File: src/rtl/radio_rx_ctrl.sv
// Frame scheduler/validator for pulse-width radio channels: periodic scan, range check,
// last-good-value bank, consecutive-bad-frame failsafe and a level req/ack CPU read port.
module radio_rx_ctrl #(
  parameter int unsigned NCH      = 4,
  parameter logic [11:0] MIN_W    = 12'd900,
  parameter logic [11:0] MAX_W    = 12'd2100,
  parameter logic [7:0]  FAIL_CNT = 8'd50,
  parameter logic [15:0] SCAN_DIV = 16'd20000
) (
  input  logic             CLK_1M,
  input  logic             RESET,
  input  logic [32*NCH-1:0] CH_DATA,
  input  logic             RD_REQ,
  input  logic [2:0]       RD_ADDR,
  output logic             RD_ACK,
  output logic [31:0]      RD_DATA,
  output logic             FAILSAFE,
  output logic             FRAME_VALID,
  output logic [NCH-1:0]   CH_MASK
);

  localparam int unsigned AW = (NCH > 1) ? $clog2(NCH) : 1;

  typedef enum logic [1:0] {ST_IDLE, ST_SCAN, ST_COMMIT} state_t;

  state_t        state, state_n;
  logic [15:0]   cnt;
  logic          tick;
  logic [AW-1:0] idx;
  logic          last;
  logic [11:0]   bank [NCH];
  logic [7:0]    fail_cnt, fail_cnt_n;
  logic          cur_off;
  logic [11:0]   cur_w;
  logic          cur_good;
  logic [AW-1:0] ra;
  logic          ra_is_ch;
  logic [7:0]    mask8;
  logic [31:0]   rd_word;

  always_comb begin
    tick     = (cnt == SCAN_DIV - 16'd1);
    last     = (idx == AW'(NCH - 1));
    cur_off  = CH_DATA[32*idx + 31];
    cur_w    = CH_DATA[32*idx +: 12];
    cur_good = !cur_off && (cur_w >= MIN_W) && (cur_w <= MAX_W);
    fail_cnt_n = (fail_cnt >= FAIL_CNT) ? FAIL_CNT : fail_cnt + 8'd1;
  end

  // Read word is built from current registered state, so a read landing on a
  // bank write cycle naturally returns the pre-write value.
  always_comb begin
    ra       = RD_ADDR[AW-1:0];
    ra_is_ch = (32'(RD_ADDR) < NCH);
    mask8    = '0;
    mask8[NCH-1:0] = CH_MASK;
    if (ra_is_ch)
      rd_word = {FAILSAFE, ~CH_MASK[ra], 18'd0, bank[ra]};
    else
      rd_word = {FAILSAFE, 7'd0, fail_cnt, 8'd0, mask8};
  end

  always_comb begin
    state_n = state;
    case (state)
      ST_IDLE:   if (tick) state_n = ST_SCAN;
      ST_SCAN:   if (last) state_n = ST_COMMIT;
      ST_COMMIT: state_n = ST_IDLE;
      default:   state_n = ST_IDLE;
    endcase
  end

  always_ff @(posedge CLK_1M) begin
    if (RESET) state <= ST_IDLE;
    else       state <= state_n;
  end

  always_ff @(posedge CLK_1M) begin
    if (RESET) begin
      cnt         <= '0;
      idx         <= '0;
      for (int unsigned i = 0; i < NCH; i++) bank[i] <= '0;
      CH_MASK     <= '0;
      fail_cnt    <= FAIL_CNT;
      FAILSAFE    <= 1'b1;
      FRAME_VALID <= 1'b0;
      RD_ACK      <= 1'b0;
      RD_DATA     <= '0;
    end else begin
      cnt         <= tick ? '0 : cnt + 16'd1;
      FRAME_VALID <= (state == ST_COMMIT);
      case (state)
        ST_IDLE: idx <= '0;
        ST_SCAN: begin
          if (cur_good) bank[idx] <= cur_w;
          CH_MASK[idx] <= cur_good;
          idx          <= idx + AW'(1);
        end
        ST_COMMIT: begin
          if (&CH_MASK) begin
            fail_cnt <= '0;
            FAILSAFE <= 1'b0;
          end else begin
            fail_cnt <= fail_cnt_n;
            FAILSAFE <= (fail_cnt_n == FAIL_CNT);
          end
        end
        default: ;
      endcase

      if (!RD_ACK) begin
        if (RD_REQ) begin
          RD_ACK  <= 1'b1;
          RD_DATA <= rd_word;
        end
      end else begin
        RD_ACK <= RD_REQ;
      end
    end
  end

endmodule

File: config.mk
export PLATFORM = asap7
export DESIGN_NAME = radio_rx_ctrl
export DESIGN_NICKNAME = d
export VERILOG_FILES = /design/src/rtl/radio_rx_ctrl.sv
export SDC_FILE = /design/constraint.sdc
export NUM_CORES = 1
export LEC_CHECK = 0
export ABC_AREA = 1
export BUFFER_PORTS_ARGS = -buffer_cell BUFx2_ASAP7_75t_R
export CAP_MARGIN = 15
export CORE_ASPECT_RATIO = 0.7
export CORE_MARGIN = 0.5
export CORE_UTILIZATION = 45
export CORNER = TC
export CTS_BUF_LIST = BUFx4_ASAP7_75t_R BUFx8_ASAP7_75t_R BUFx16f_ASAP7_75t_R
export CTS_CLUSTER_DIAMETER = 8
export DETAILED_ROUTE_END_ITERATION = 10
export PLACE_DENSITY = 0.78
export SYNTH_ARGS = -nofsm -noshare
export SYNTH_HDL_FRONTEND = slang
export SYNTH_SLANG_ARGS = --single-unit
File: constraint.sdc
# times in ps, capacitances in fF
create_clock -name CLK_1M -period 890 [get_ports CLK_1M]
set_input_delay 44.5 -clock CLK_1M [delete_from_list [all_inputs] [get_ports CLK_1M]]
set_output_delay 44.5 -clock CLK_1M [all_outputs]
set_load 2 [all_outputs]
==> results of run 1 <==
[critical path: stages, from the launching register on]
cell	delay, ps
DFFHQNx1	53
BUFx3	54
INVx2	79
NOR2x1	105
AOI22x1	40
AND3x1	42
AND2x2	27
AOI21x1	34
NAND3x2	77
NOR2x1	57
NAND2x1	26
NAND2x1	13
[routing by layer]
layer  track usage  share of wire  vias to the layer above  wire length, um
M7               0              0                        -                0
M6               0              0                        0                0
M5         0.01550          0.017                        0               28
M4         0.03500           0.11                       43              181
M3          0.1634           0.43                      321              731
M2          0.2334           0.44                     3259              748
M1               -              -                     2548                -
[cell families (layout without fill, tap and decap cells)]
group           count (synthesis)  in the layout  synth area share
simple gates                  371            371            0.4096
buf+inv                       181            232            0.1135
compound gates                129            129            0.1560
flops                         101            101            0.3205
other cells                     1             12         0.0004760
[metrics by stage]
| stage | setup WS, ps | hold WS (ps) | instance area [um^2] |
|---|---|---|---|
| after floorplan | 526.1 | 51.54 | 92.36 |
| after global placement | 272.0 | 61.88 | 96.53 |
| after detailed placement | 268.1 | 61.49 | 96.53 |
| after CTS | 264.1 | 12.19 | 98.55 |
| after global routing | 230.3 | 10.37 | 98.55 |
| final | 257.5 | 14.15 | 98.55 |
[layout make-up]
cell class / instances / area, um^2 / area share
Multi-Input combinational cell: 500 / 51.96 / 0.5273
Sequential cell: 101 / 29.45 / 0.2989
Timing Repair Buffer: 87 / 6.371 / 0.06465
Inverter: 129 / 5.730 / 0.05814
Tap cell: 88 / 2.566 / 0.02604
Clock buffer: 14 / 1.793 / 0.01820
Tie cell: 12 / 0.5249 / 0.005326
Clock inverter: 2 / 0.1458 / 0.001480
[cells in the final DEF (no fill, tap or decap), types with 23 or more instances in the layout]
master    instances
INVx1           126
DFFHQNx1        101
AND3x1           23
NOR2x1           45
BUFx2            85
OA21x2           32
AOI21x1          24
AND2x2           33
NAND3x1          54
NAND2x1         187
AO21x1           29
[flip-flops by register name, summed over array words and instances, names as in the netlist]
| name | cells |
|---|---|
| FAILSAFE | 1 |
| CH_MASK | 4 |
| cnt | 16 |
| bank | 48 |
| state | 2 |
| RD_ACK | 1 |
| idx | 2 |
| RD_DATA | 20 |
| fail_cnt | 6 |
| FRAME_VALID | 1 |
[final timing paths]
path / start / to / slack [ps] / depth (start not counted)
hold / removal: RESET / CH_MASK[0] / 14 / 2
hold reg to reg: RD_DATA[2] / RD_DATA[2] / 62 / 1
setup / recovery: idx[0] / bank[2][6] / 258 / 11
setup reg to reg: idx[0] / bank[2][6] / 258 / 11
[where the power goes]
group	internal, W	switching (W)	leakage (nW)
clock network	0.0000382	0.0000436	2.46
logic	0.0000123	0.0000177	58.4
registers	0.000135	0.00000101	22.2
total	0.000186	0.0000623	83.1
[repair_timing]
action / in CTS / in global routing
hold endpoints to repair: 1 / 0
hold buffers: 1 / 0
gates resized for setup: 0 / 0
==> out/qor.csv, run 1 <==
stage,metric,value,unit
route,drc,0,
floorplan,dieArea,234.2,um^2
logic_synthesis,ys_seq_area_frac,0.3205,
critical_path,cp-start-kind,flip-flop,
floorplan,core_area,202.1,um^2
critical_path,end_kind,flip-flop,
sta,finClkSkew,4.552,ps
floorplan,die_x,18.08,um
route,ant_nets,0,
sta,maxSlewViolCount,0,
placement,placed_cells,916,
clock_tree,htreeDepth,3,
sta,rsz0062_at_grt,false,
global_route,grtUsageTotal,0.09157,
logic_synthesis,ys.flop_type,DFFHQNx1,
power_and_ir_drop,max-vdd-ir-drop,0.001038,V
clock_tree,numCtsBuffers,9,
worst_hold_path,min_path_type,input pin to flip-flop,
clock_tree,cts_root_buffer,BUFx4,
critical_path,cp_max_fo,38,
clock_tree,clkLatencyLatePin,67,ps
global_route,grt_pass1_vias,5635,
sta,period_needed,632.5,ps
critical_path,arrival,697,ps
floorplan,io_pins,173,
final_layout,final_nets,974,
floorplan,rows,44,
route,viasPerCell,6.614,
floorplan,fp.dieH,12.96,um
flow_run,cap_violations,0,
final_layout,drive_gt1_frac,0.2284,
logic_synthesis,synthesis.instances,783,
critical_path,worstSetupPathType,flip-flop to flip-flop,
global_route,grt_overflow_total,0,
logic_synthesis,synth_area_per_cell,0.1173,um^2
route,via_count,6171,
clock_tree,cts_tree,built,
placement,port_buffers,84,
sta,timing.slew.headroom,0.2156,
clock_tree,postCtsSetupBuffers,0,
logic_synthesis,yosys_warnings,1,
global_route,grt_first_pass_wirelength,2715,um
clock_tree,clock-sinks,101,
sta,clock.fmax,1581,MHz
sta,final_hold_viol_count,0,
clock_tree,clock_path_buffers,2,
sta,setup_tns,0,ps
placement,hpwl,1201,um
floorplan,initial_utilization,0.4547,
final_layout,post-route-util,0.4877,
sta,finalCritPeriodShare,0.7106,
route,wl,1690,um
global_route,grt_max_degree,51,
logic_synthesis,synthesis.area,91.88,um^2
logic_synthesis,synth_common_cells,"NAND2x1, INVx1, DFFHQNx1, NAND3x1, NOR2x1",
route,wire_per_inst,1.811,um
sta,tightest_slew,251.0,ps
critical_path,worstPathRequired,955,ps
logic_synthesis,synth_cell_types,34,
clock_tree,path_clk_slew,29,ps
logic_synthesis,yosysMostFrequentCell,NAND2x1,
status,status,finished clean,
logic_synthesis,netlist.top_cell.by_area,DFFHQNx1,
route,drtIter0Drc,155,
sta,setup_viol,0,
power_and_ir_drop,leakage,83.06,nW
logic_synthesis,ys_ff_latch,101,
logic_synthesis,synth_top_area_frac,0.3205,
logic_synthesis,async_flop_share,0,
final_layout,fin_cells,933,
route,first_pass_iters,4,
placement,place.gp.congestion,0.5435,
final_layout,antenna_cells,0,
power_and_ir_drop,power,0.0002481,W
final_layout,area_growth,7.252,%
logic_synthesis,synth_area_leaders,"DFFHQNx1, NAND2x1, NAND3x1, INVx1, NOR2x1",
final_layout,nFillCells,1055,
power_and_ir_drop,p_per_area,2518,nW/um^2
Power figures use the tool's default switching activity.
==> run 2, diff against run 1 <==
--- a/config.mk
+++ b/config.mk
@@ -15,7 +15,7 @@
 export CTS_BUF_LIST = BUFx4_ASAP7_75t_R BUFx8_ASAP7_75t_R BUFx16f_ASAP7_75t_R
 export CTS_CLUSTER_DIAMETER = 8
 export DETAILED_ROUTE_END_ITERATION = 10
-export PLACE_DENSITY = 0.78
+export PLACE_DENSITY = 0.8
 export SYNTH_ARGS = -nofsm -noshare
 export SYNTH_HDL_FRONTEND = slang
 export SYNTH_SLANG_ARGS = --single-unit
==> constraint.sdc (replaced) <==
# times in ps, capacitances in fF
create_clock -name CLK_1M -period 580 [get_ports CLK_1M]
set_input_delay 29 -clock CLK_1M [delete_from_list [all_inputs] [get_ports CLK_1M]]
set_output_delay 29 -clock CLK_1M [all_outputs]
set_load 2 [all_outputs]
==> run 2 against run 1 <==
  * Sequential power rose by 54%
  * Sequential share of layout area shrank 0.18 points
  * Wire length fell by 1.0%
  * Final area increased by 0.61%
  * Maximum frequency is 27% higher
  * Setup slack worse by 180 ps
  * Clock skew grew 1.2 ps
  * Power rose by 50%
  * Critical path type unchanged
  * Critical endpoint is now bank[3][11]
  * Largest power group unchanged
  * Highest routed layer unchanged
==> out/qor.csv, run 2 (same netlist as run 1, synthesis figures left out) <==
stage,metric,value,unit,change
final_layout,largest_reg_flops,48,,unchanged
sta,tightest_slew,254.3,ps,was 251.0 ps
critical_path,slowest_delay,77,ps,was 105 ps
sta,maxSlewViolCount,0,,unchanged
worst_hold_path,min_path_type,input pin to flip-flop,,unchanged
final_layout,area_growth,7.902,%,was 7.252%
sta,clock.fmax,2001,MHz,was 1581 MHz
critical_path,r2r_slack,80,ps,was 258 ps
route,wl,1673,um,was 1690 um
sta,setup_viol,0,,unchanged
power_and_ir_drop,p_per_area,3746,nW/um^2,was 2518 nW/um^2
power_and_ir_drop,p_switching,0.00009848,W,was 0.00006229 W
critical_path,worstPathRequired,643,ps,was 955 ps
clock_tree,cts_root_buffer,BUFx4,,unchanged
global_route,grt_pass1_vias,5707,,was 5635
global_route,grt_max_degree,46,,was 51
final_layout,final_nets,983,,was 974
final_layout,top_register,bank,,unchanged
status,status,finished clean,,unchanged
critical_path,cp_max_fo,37,,was 38
clock_tree,clkLatencyLatePin,68,ps,was 67 ps
route,ant_nets,0,,unchanged
floorplan,initial_utilization,0.4547,,unchanged
sta,rsz0062_at_grt,false,,unchanged
global_route,grt_overflow_total,0,,unchanged
floorplan,io_pins,173,,unchanged
critical_path,arrival,563,ps,was 697 ps
sta,setup_tns,0,ps,unchanged
placement,hpwl,1219,um,was 1201 um
placement,port_buffers,84,,unchanged
power_and_ir_drop,leakage,84.51,nW,was 83.06 nW
final_layout,layout_commonest_cell,NAND2x1,,unchanged
sta,hold_ws,5.481,ps,was 14.15 ps
clock_tree,cts_tree,built,,unchanged
sta,finalCritPeriodShare,0.8616,,was 0.7106
global_route,grt_first_pass_wirelength,2695,um,was 2715 um
flow_run,cap_violations,0,,unchanged
final_layout,final_cell_mix,"NAND2x1, INVx1, DFFHQNx1",,unchanged
floorplan,dieArea,234.2,um^2,unchanged
clock_tree,clock-sinks,101,,unchanged
sta,worst_slack,80.29,ps,was 257.5 ps
route,wire_per_inst,1.776,um,was 1.811 um
route,first_pass_iters,4,,unchanged
clock_tree,clock_path_buffers,2,,unchanged
sta,period_needed,499.7,ps,was 632.5 ps
clock_tree,path_clk_slew,29,ps,about the same
floorplan,rows,44,,unchanged
floorplan,fp.dieH,12.96,um,unchanged
power_and_ir_drop,power,0.0003714,W,was 0.0002481 W
route,via_count,6305,,was 6171
final_layout,drive_gt1_frac,0.2365,,was 0.2284
critical_path,crit_start,idx[0],,unchanged
floorplan,die_x,18.08,um,unchanged
clock_tree,numCtsBuffers,9,,unchanged
final_layout,top_regs,"bank (48), RD_DATA (20), cnt (16)",,unchanged
power_and_ir_drop,combinationalPowerShare,0.125,,was 0.121
power_and_ir_drop,seq_power_share,0.563,,was 0.549
route,drtIter0Drc,73,,was 155
critical_path,cp-start-kind,flip-flop,,unchanged
final_layout,antenna_cells,0,,unchanged
critical_path,cp_cell_sequence,"BUFx3, AND2x2, NAND2x1, AND3x1, AND2x2, AOI21x1, NAND3x2, NOR2x1, NAND2x1, NAND2x1",,"was BUFx3, INVx2, NOR2x1, AOI22x1, AND3x1, AND2x2, AOI21x1, NAND3x2, NOR2x1, NAND2x1, NAND2x1"
critical_path,worstSetupPathType,flip-flop to flip-flop,,unchanged
critical_path,crit_path_top_delay_cell,NAND3x2,,was NOR2x1
power_and_ir_drop,netSwitchingFraction,0.2652,,was 0.2511
critical_path,worst-r2r-cell-count,10,,was 11
global_route,grtUsageTotal,0.09000,,was 0.09157
sta,finClkSkew,5.719,ps,was 4.552 ps
critical_path,crit_top_cell,NAND2x1,,
route,drc,0,,unchanged
clock_tree,postCtsSetupBuffers,0,,unchanged
route,viasPerCell,6.693,,was 6.614
worst_hold_path,worstHoldPathCells,3,,was 2
sta,timing.slew.headroom,0.2053,,was 0.2156
placement,place.gp.congestion,0.5489,,was 0.5435
power_and_ir_drop,clockPowerShare,0.312,,was 0.330
power_and_ir_drop,max-vdd-ir-drop,0.001237,V,was 0.001038 V
critical_path,end_kind,flip-flop,,unchanged
critical_path,r2r-start,idx[0],,unchanged
clock_tree,htreeDepth,3,,unchanged
placement,post-place-ws,89.75,ps,was 268.1 ps
power_and_ir_drop,p_int,0.0002728,W,was 0.0001857 W
worst_hold_path,hp-start,RD_ADDR[2],,was RESET
floorplan,core_area,202.1,um^2,unchanged
sta,final_hold_viol_count,0,,unchanged
-- run 2: changes by cell type in the layout (fill, tap and decap cells not counted), sizes merged --
cell and change:
INV +3, BUF +6
-- run 2: final cells by class --
class                           instances  area [um^2]
Tie cell                               12       0.5249
Multi-Input combinational cell        500        51.96
Clock inverter                          5       0.3791
Sequential cell                       101        29.45
Clock buffer                           11        1.341
Timing Repair Buffer                   96        7.188
Tap cell                               88        2.566
Inverter                              129        5.730
Fill cell                            1001        102.9
-- run 2: critical path, delay by kind of cell (launching register included) --
kind,cells,cell delay (ps)
compound gates,1,35
buf+inv,1,59
flops,1,61
simple gates,8,331
-- run 2: final timing paths --
| check | to |
|---|---|
| worst min-delay path | RD_DATA[30] |
| worst max register to register | bank[3][11] |
| worst min register to register | RD_DATA[1] |
| worst max-delay path | bank[3][11] |
-- run 2: timing repair --
item                                    in CTS  in global routing
endpoints found under the setup margin       0                  0
endpoints found under the hold margin        6                  0
hold buffers                                 3                  0
gates resized for setup                      0                  0
-- run 2: metal layers --
layer,part of all wire,vias to the layer above,wire [um],global-route usage
M1,-,2566,-,-
M2,0.43,3315,726,0.2347
M3,0.43,382,725,0.1633
M4,0.12,42,194,0.02541
M5,0.016,0,26,0.01495
M6,0,0,0,0
M7,0,-,0,0
-- run 2: power groups by stage --
stage / combinational [W] / sequential, W / clock, W
after floorplan: 0.0000355 / 0.000218 / 0
final: 0.0000463 / 0.000209 / 0.000116
after global placement: 0.0000456 / 0.000218 / 0
after global routing: 0.0000486 / 0.000209 / 0.000123
after detailed placement: 0.0000459 / 0.000218 / 0
after CTS: 0.0000464 / 0.000209 / 0.000117
-- run 2: per-stage QoR --
step	instance area [um^2]	cells	utilization
after global routing	99.14	942	0.4906
after floorplan	92.36	794	-
after CTS	99.14	942	0.4906
after global placement	97.20	923	0.4810
final	99.14	942	0.4906
after detailed placement	97.20	923	0.4810
==> run 3, diff against run 2 <==
--- a/config.mk
+++ b/config.mk
@@ -8,14 +8,16 @@
 export ABC_AREA = 1
 export BUFFER_PORTS_ARGS = -buffer_cell BUFx2_ASAP7_75t_R
 export CAP_MARGIN = 15
+export CELL_PAD_IN_SITES_DETAIL_PLACEMENT = 1
+export CELL_PAD_IN_SITES_GLOBAL_PLACEMENT = 2
 export CORE_ASPECT_RATIO = 0.7
 export CORE_MARGIN = 0.5
-export CORE_UTILIZATION = 45
+export CORE_UTILIZATION = 31
 export CORNER = TC
 export CTS_BUF_LIST = BUFx4_ASAP7_75t_R BUFx8_ASAP7_75t_R BUFx16f_ASAP7_75t_R
 export CTS_CLUSTER_DIAMETER = 8
 export DETAILED_ROUTE_END_ITERATION = 10
-export PLACE_DENSITY = 0.8
+export PLACE_DENSITY = 0.87
 export SYNTH_ARGS = -nofsm -noshare
 export SYNTH_HDL_FRONTEND = slang
 export SYNTH_SLANG_ARGS = --single-unit
==> run 3 against run 2 <==
  * Flip-flop and latch count did not move
  * Sequential share of layout area fell by 0.16 points
  * Register-to-register slack got worse by 4 ps
  * Power fell by 0.64%
  * Largest power group unchanged
==> out/qor.csv, run 3 (same netlist as run 1, synthesis figures left out) <==
stage,metric,value,unit,change
critical_path,worstSetupPathType,flip-flop to flip-flop,,unchanged
final_layout,design_area,99.67,um^2,was 99.14 um^2
floorplan,rows,53,,was 44
global_route,grtUsageTotal,0.07074,,was 0.09000
route,ant_nets,0,,unchanged
worst_hold_path,min_path_type,input pin to flip-flop,,unchanged
clock_tree,path_clk_slew,29,ps,about the same
power_and_ir_drop,p_per_area,3702,nW/um^2,was 3746 nW/um^2
placement,hpwl,1406,um,was 1219 um
clock_tree,clock_path_buffers,2,,unchanged
global_route,m4_usage,0.02596,,was 0.02541
route,first_pass_iters,4,,unchanged
global_route,grt_busiest_layer,M2,,unchanged
global_route,grt_pass1_vias,6102,,was 5707
power_and_ir_drop,leakage,84.67,nW,was 84.51 nW
route,drc,0,,unchanged
status,status,finished clean,,unchanged
clock_tree,cts_root_buffer,BUFx4,,unchanged
clock_tree,cts_tree,built,,unchanged
critical_path,cp_top_family,simple AND/OR/NAND/NOR gates,,unchanged
final_layout,top_regs,"bank (48), RD_DATA (20), cnt (16)",,unchanged
clock_tree,clock-sinks,101,,unchanged
route,drtIter0Drc,133,,was 73
sta,setup_tns,0,ps,unchanged
final_layout,final_nets,984,,was 983
critical_path,worstPathRequired,633,ps,was 643 ps
floorplan,io_pins,173,,unchanged
final_layout,area_growth,8.474,%,was 7.902%
flow_run,cap_violations,0,,unchanged
clock_tree,postCtsSetupBuffers,0,,unchanged
floorplan,die_x,21.58,um,was 18.08 um
power_and_ir_drop,max-vdd-ir-drop,0.001945,V,was 0.001237 V
critical_path,end_kind,flip-flop,,unchanged
global_route,grt_first_pass_wirelength,3018,um,was 2695 um
global_route,grt_max_degree,40,,was 46
critical_path,crit_start,idx[1],,was idx[0]
critical_path,crit_path_top_delay_cell,DFFHQNx1,,was NAND3x2
route,wl,1910,um,was 1673 um
sta,final_hold_viol_count,0,,unchanged
final_layout,layout_commonest_cell,NAND2x1,,unchanged
sta,rsz0062_at_grt,false,,unchanged
floorplan,initial_utilization,0.3129,,was 0.4547
placement,dpl_cell_area,97.88,um^2,was 97.20 um^2
clock_tree,cts.repair.resized,0,,unchanged
global_route,grt_util_m3,0.1219,,was 0.1633
sta,period_needed,503.5,ps,was 499.7 ps
critical_path,r2r-start,idx[1],,was idx[0]
placement,port_buffers,84,,unchanged
final_layout,final_cell_mix,"NAND2x1, INVx1, DFFHQNx1",,unchanged
final_layout,largest_reg_flops,48,,unchanged
final_layout,nFillCells,1761,,was 1001
sta,tightest_slew,168.6,ps,was 254.3 ps
floorplan,fp.dieH,15.40,um,was 12.96 um
critical_path,arrival,557,ps,was 563 ps
route,viasPerCell,6.485,,was 6.693
critical_path,path_depth,10,,unchanged
sta,setup_viol,0,,unchanged
floorplan,dieArea,332.4,um^2,was 234.2 um^2
sta,finalCritPeriodShare,0.8681,,was 0.8616
critical_path,worst-r2r-cell-count,10,,unchanged
floorplan,core_area,293.6,um^2,was 202.1 um^2
critical_path,slowest_delay,94,ps,was 77 ps
critical_path,cp_cell_sequence,"BUFx3, NOR2x1, BUFx3, AO22x1, AO21x1, AOI21x1, NAND3x2, NOR2x1, NAND2x1, NAND2x1",,"was BUFx3, AND2x2, NAND2x1, AND3x1, AND2x2, AOI21x1, NAND3x2, NOR2x1, NAND2x1, NAND2x1"
clock_tree,cts_hold_buf,3,,unchanged
critical_path,cp.buffers_inverters,2,,was 1
critical_path,cp-start-kind,flip-flop,,unchanged
sta,clock.fmax,1986,MHz,was 2001 MHz
worst_hold_path,hp-start,RD_ADDR[2],,unchanged
clock_tree,clkLatencyLatePin,67,ps,was 68 ps
final_layout,antenna_cells,0,,unchanged
route,wire_per_inst,1.992,um,was 1.776 um
route,via_count,6219,,was 6305
worst_hold_path,worstHoldPathCells,3,,unchanged
sta,finClkSkew,5.127,ps,was 5.719 ps
final_layout,drive_gt1_frac,0.2356,,was 0.2365
sta,timing.slew.headroom,0.4733,,was 0.2053
clock_tree,numCtsBuffers,9,,unchanged
global_route,grt_overflow_total,0,,unchanged
critical_path,r2r_slack,76,ps,was 80 ps
clock_tree,htreeDepth,3,,unchanged
final_layout,top_register,bank,,unchanged
critical_path,cp_max_fo,15,,was 37
sta,maxSlewViolCount,0,,unchanged
placement,place.gp.congestion,0.5269,,was 0.5489
global_route,use_m2,0.1890,,was 0.2347
run 3: cell types whose count changed in the layout (fill, tap and decap cells not counted):
cell and change:
INVx5 +1, BUFx6f +1, INVx2 -1, INVx3 -1, INVx6 -1
run 3: per-stage QoR:
stage | power [W] | std cells | setup slack (ps) | hold slack, ps | utilization
6_report | 0.0003690 | 959 | 76.48 | 4.396 | 0.3394
5_1_grt | 0.0003788 | 959 | 52.91 | 1.712 | 0.3394
3_3_place_gp | 0.0002642 | 942 | 78.89 | 55.75 | 0.3333
3_5_place_dp | 0.0002646 | 942 | 77.14 | 56.13 | 0.3333
2_1_floorplan | 0.0002534 | 794 | 216.1 | 36.04 | -
4_1_cts | 0.0003708 | 959 | 76.00 | 2.630 | 0.3394
run 3: layer usage:
layer | up-vias | wire (um) | part of all wire
M4 | 38 | 158 | 0.083
M2 | 3359 | 929 | 0.49
M5 | 0 | 27 | 0.014
M1 | 2566 | - | -
M3 | 256 | 796 | 0.42
M6 | 0 | 0 | 0
M7 | - | 0 | 0
run 3: final cells by class:
cell class / instances / area (um^2) / share of cell area
multi-input cells: 500 / 51.96 / 0.5214
flip-flops and latches: 101 / 29.45 / 0.2955
repair buffers: 97 / 7.334 / 0.07358
inverters: 129 / 5.730 / 0.05749
well taps: 106 / 3.091 / 0.03101
clock buffers: 11 / 1.341 / 0.01346
tie cells: 12 / 0.5249 / 0.005266
clock inverters: 3 / 0.2333 / 0.002341
run 3: power by group:
part	leakage [nW]	switching [W]	internal [W]
sequential	22.2	0.00000151	0.000208
clock	1.96	0.0000684	0.0000451
combinational	60.5	0.0000275	0.0000188
total	84.7	0.0000975	0.000271
run 3: final timing paths:
path / to
max: bank[3][6]
min reg2reg: RD_DATA[2]
min: RD_DATA[30]
max reg2reg: bank[3][6]
run 3: tightest hold or removal path: stages:
cell and delay (ps):
BUFx2 26, OR3x1 23, AOI21x1 9
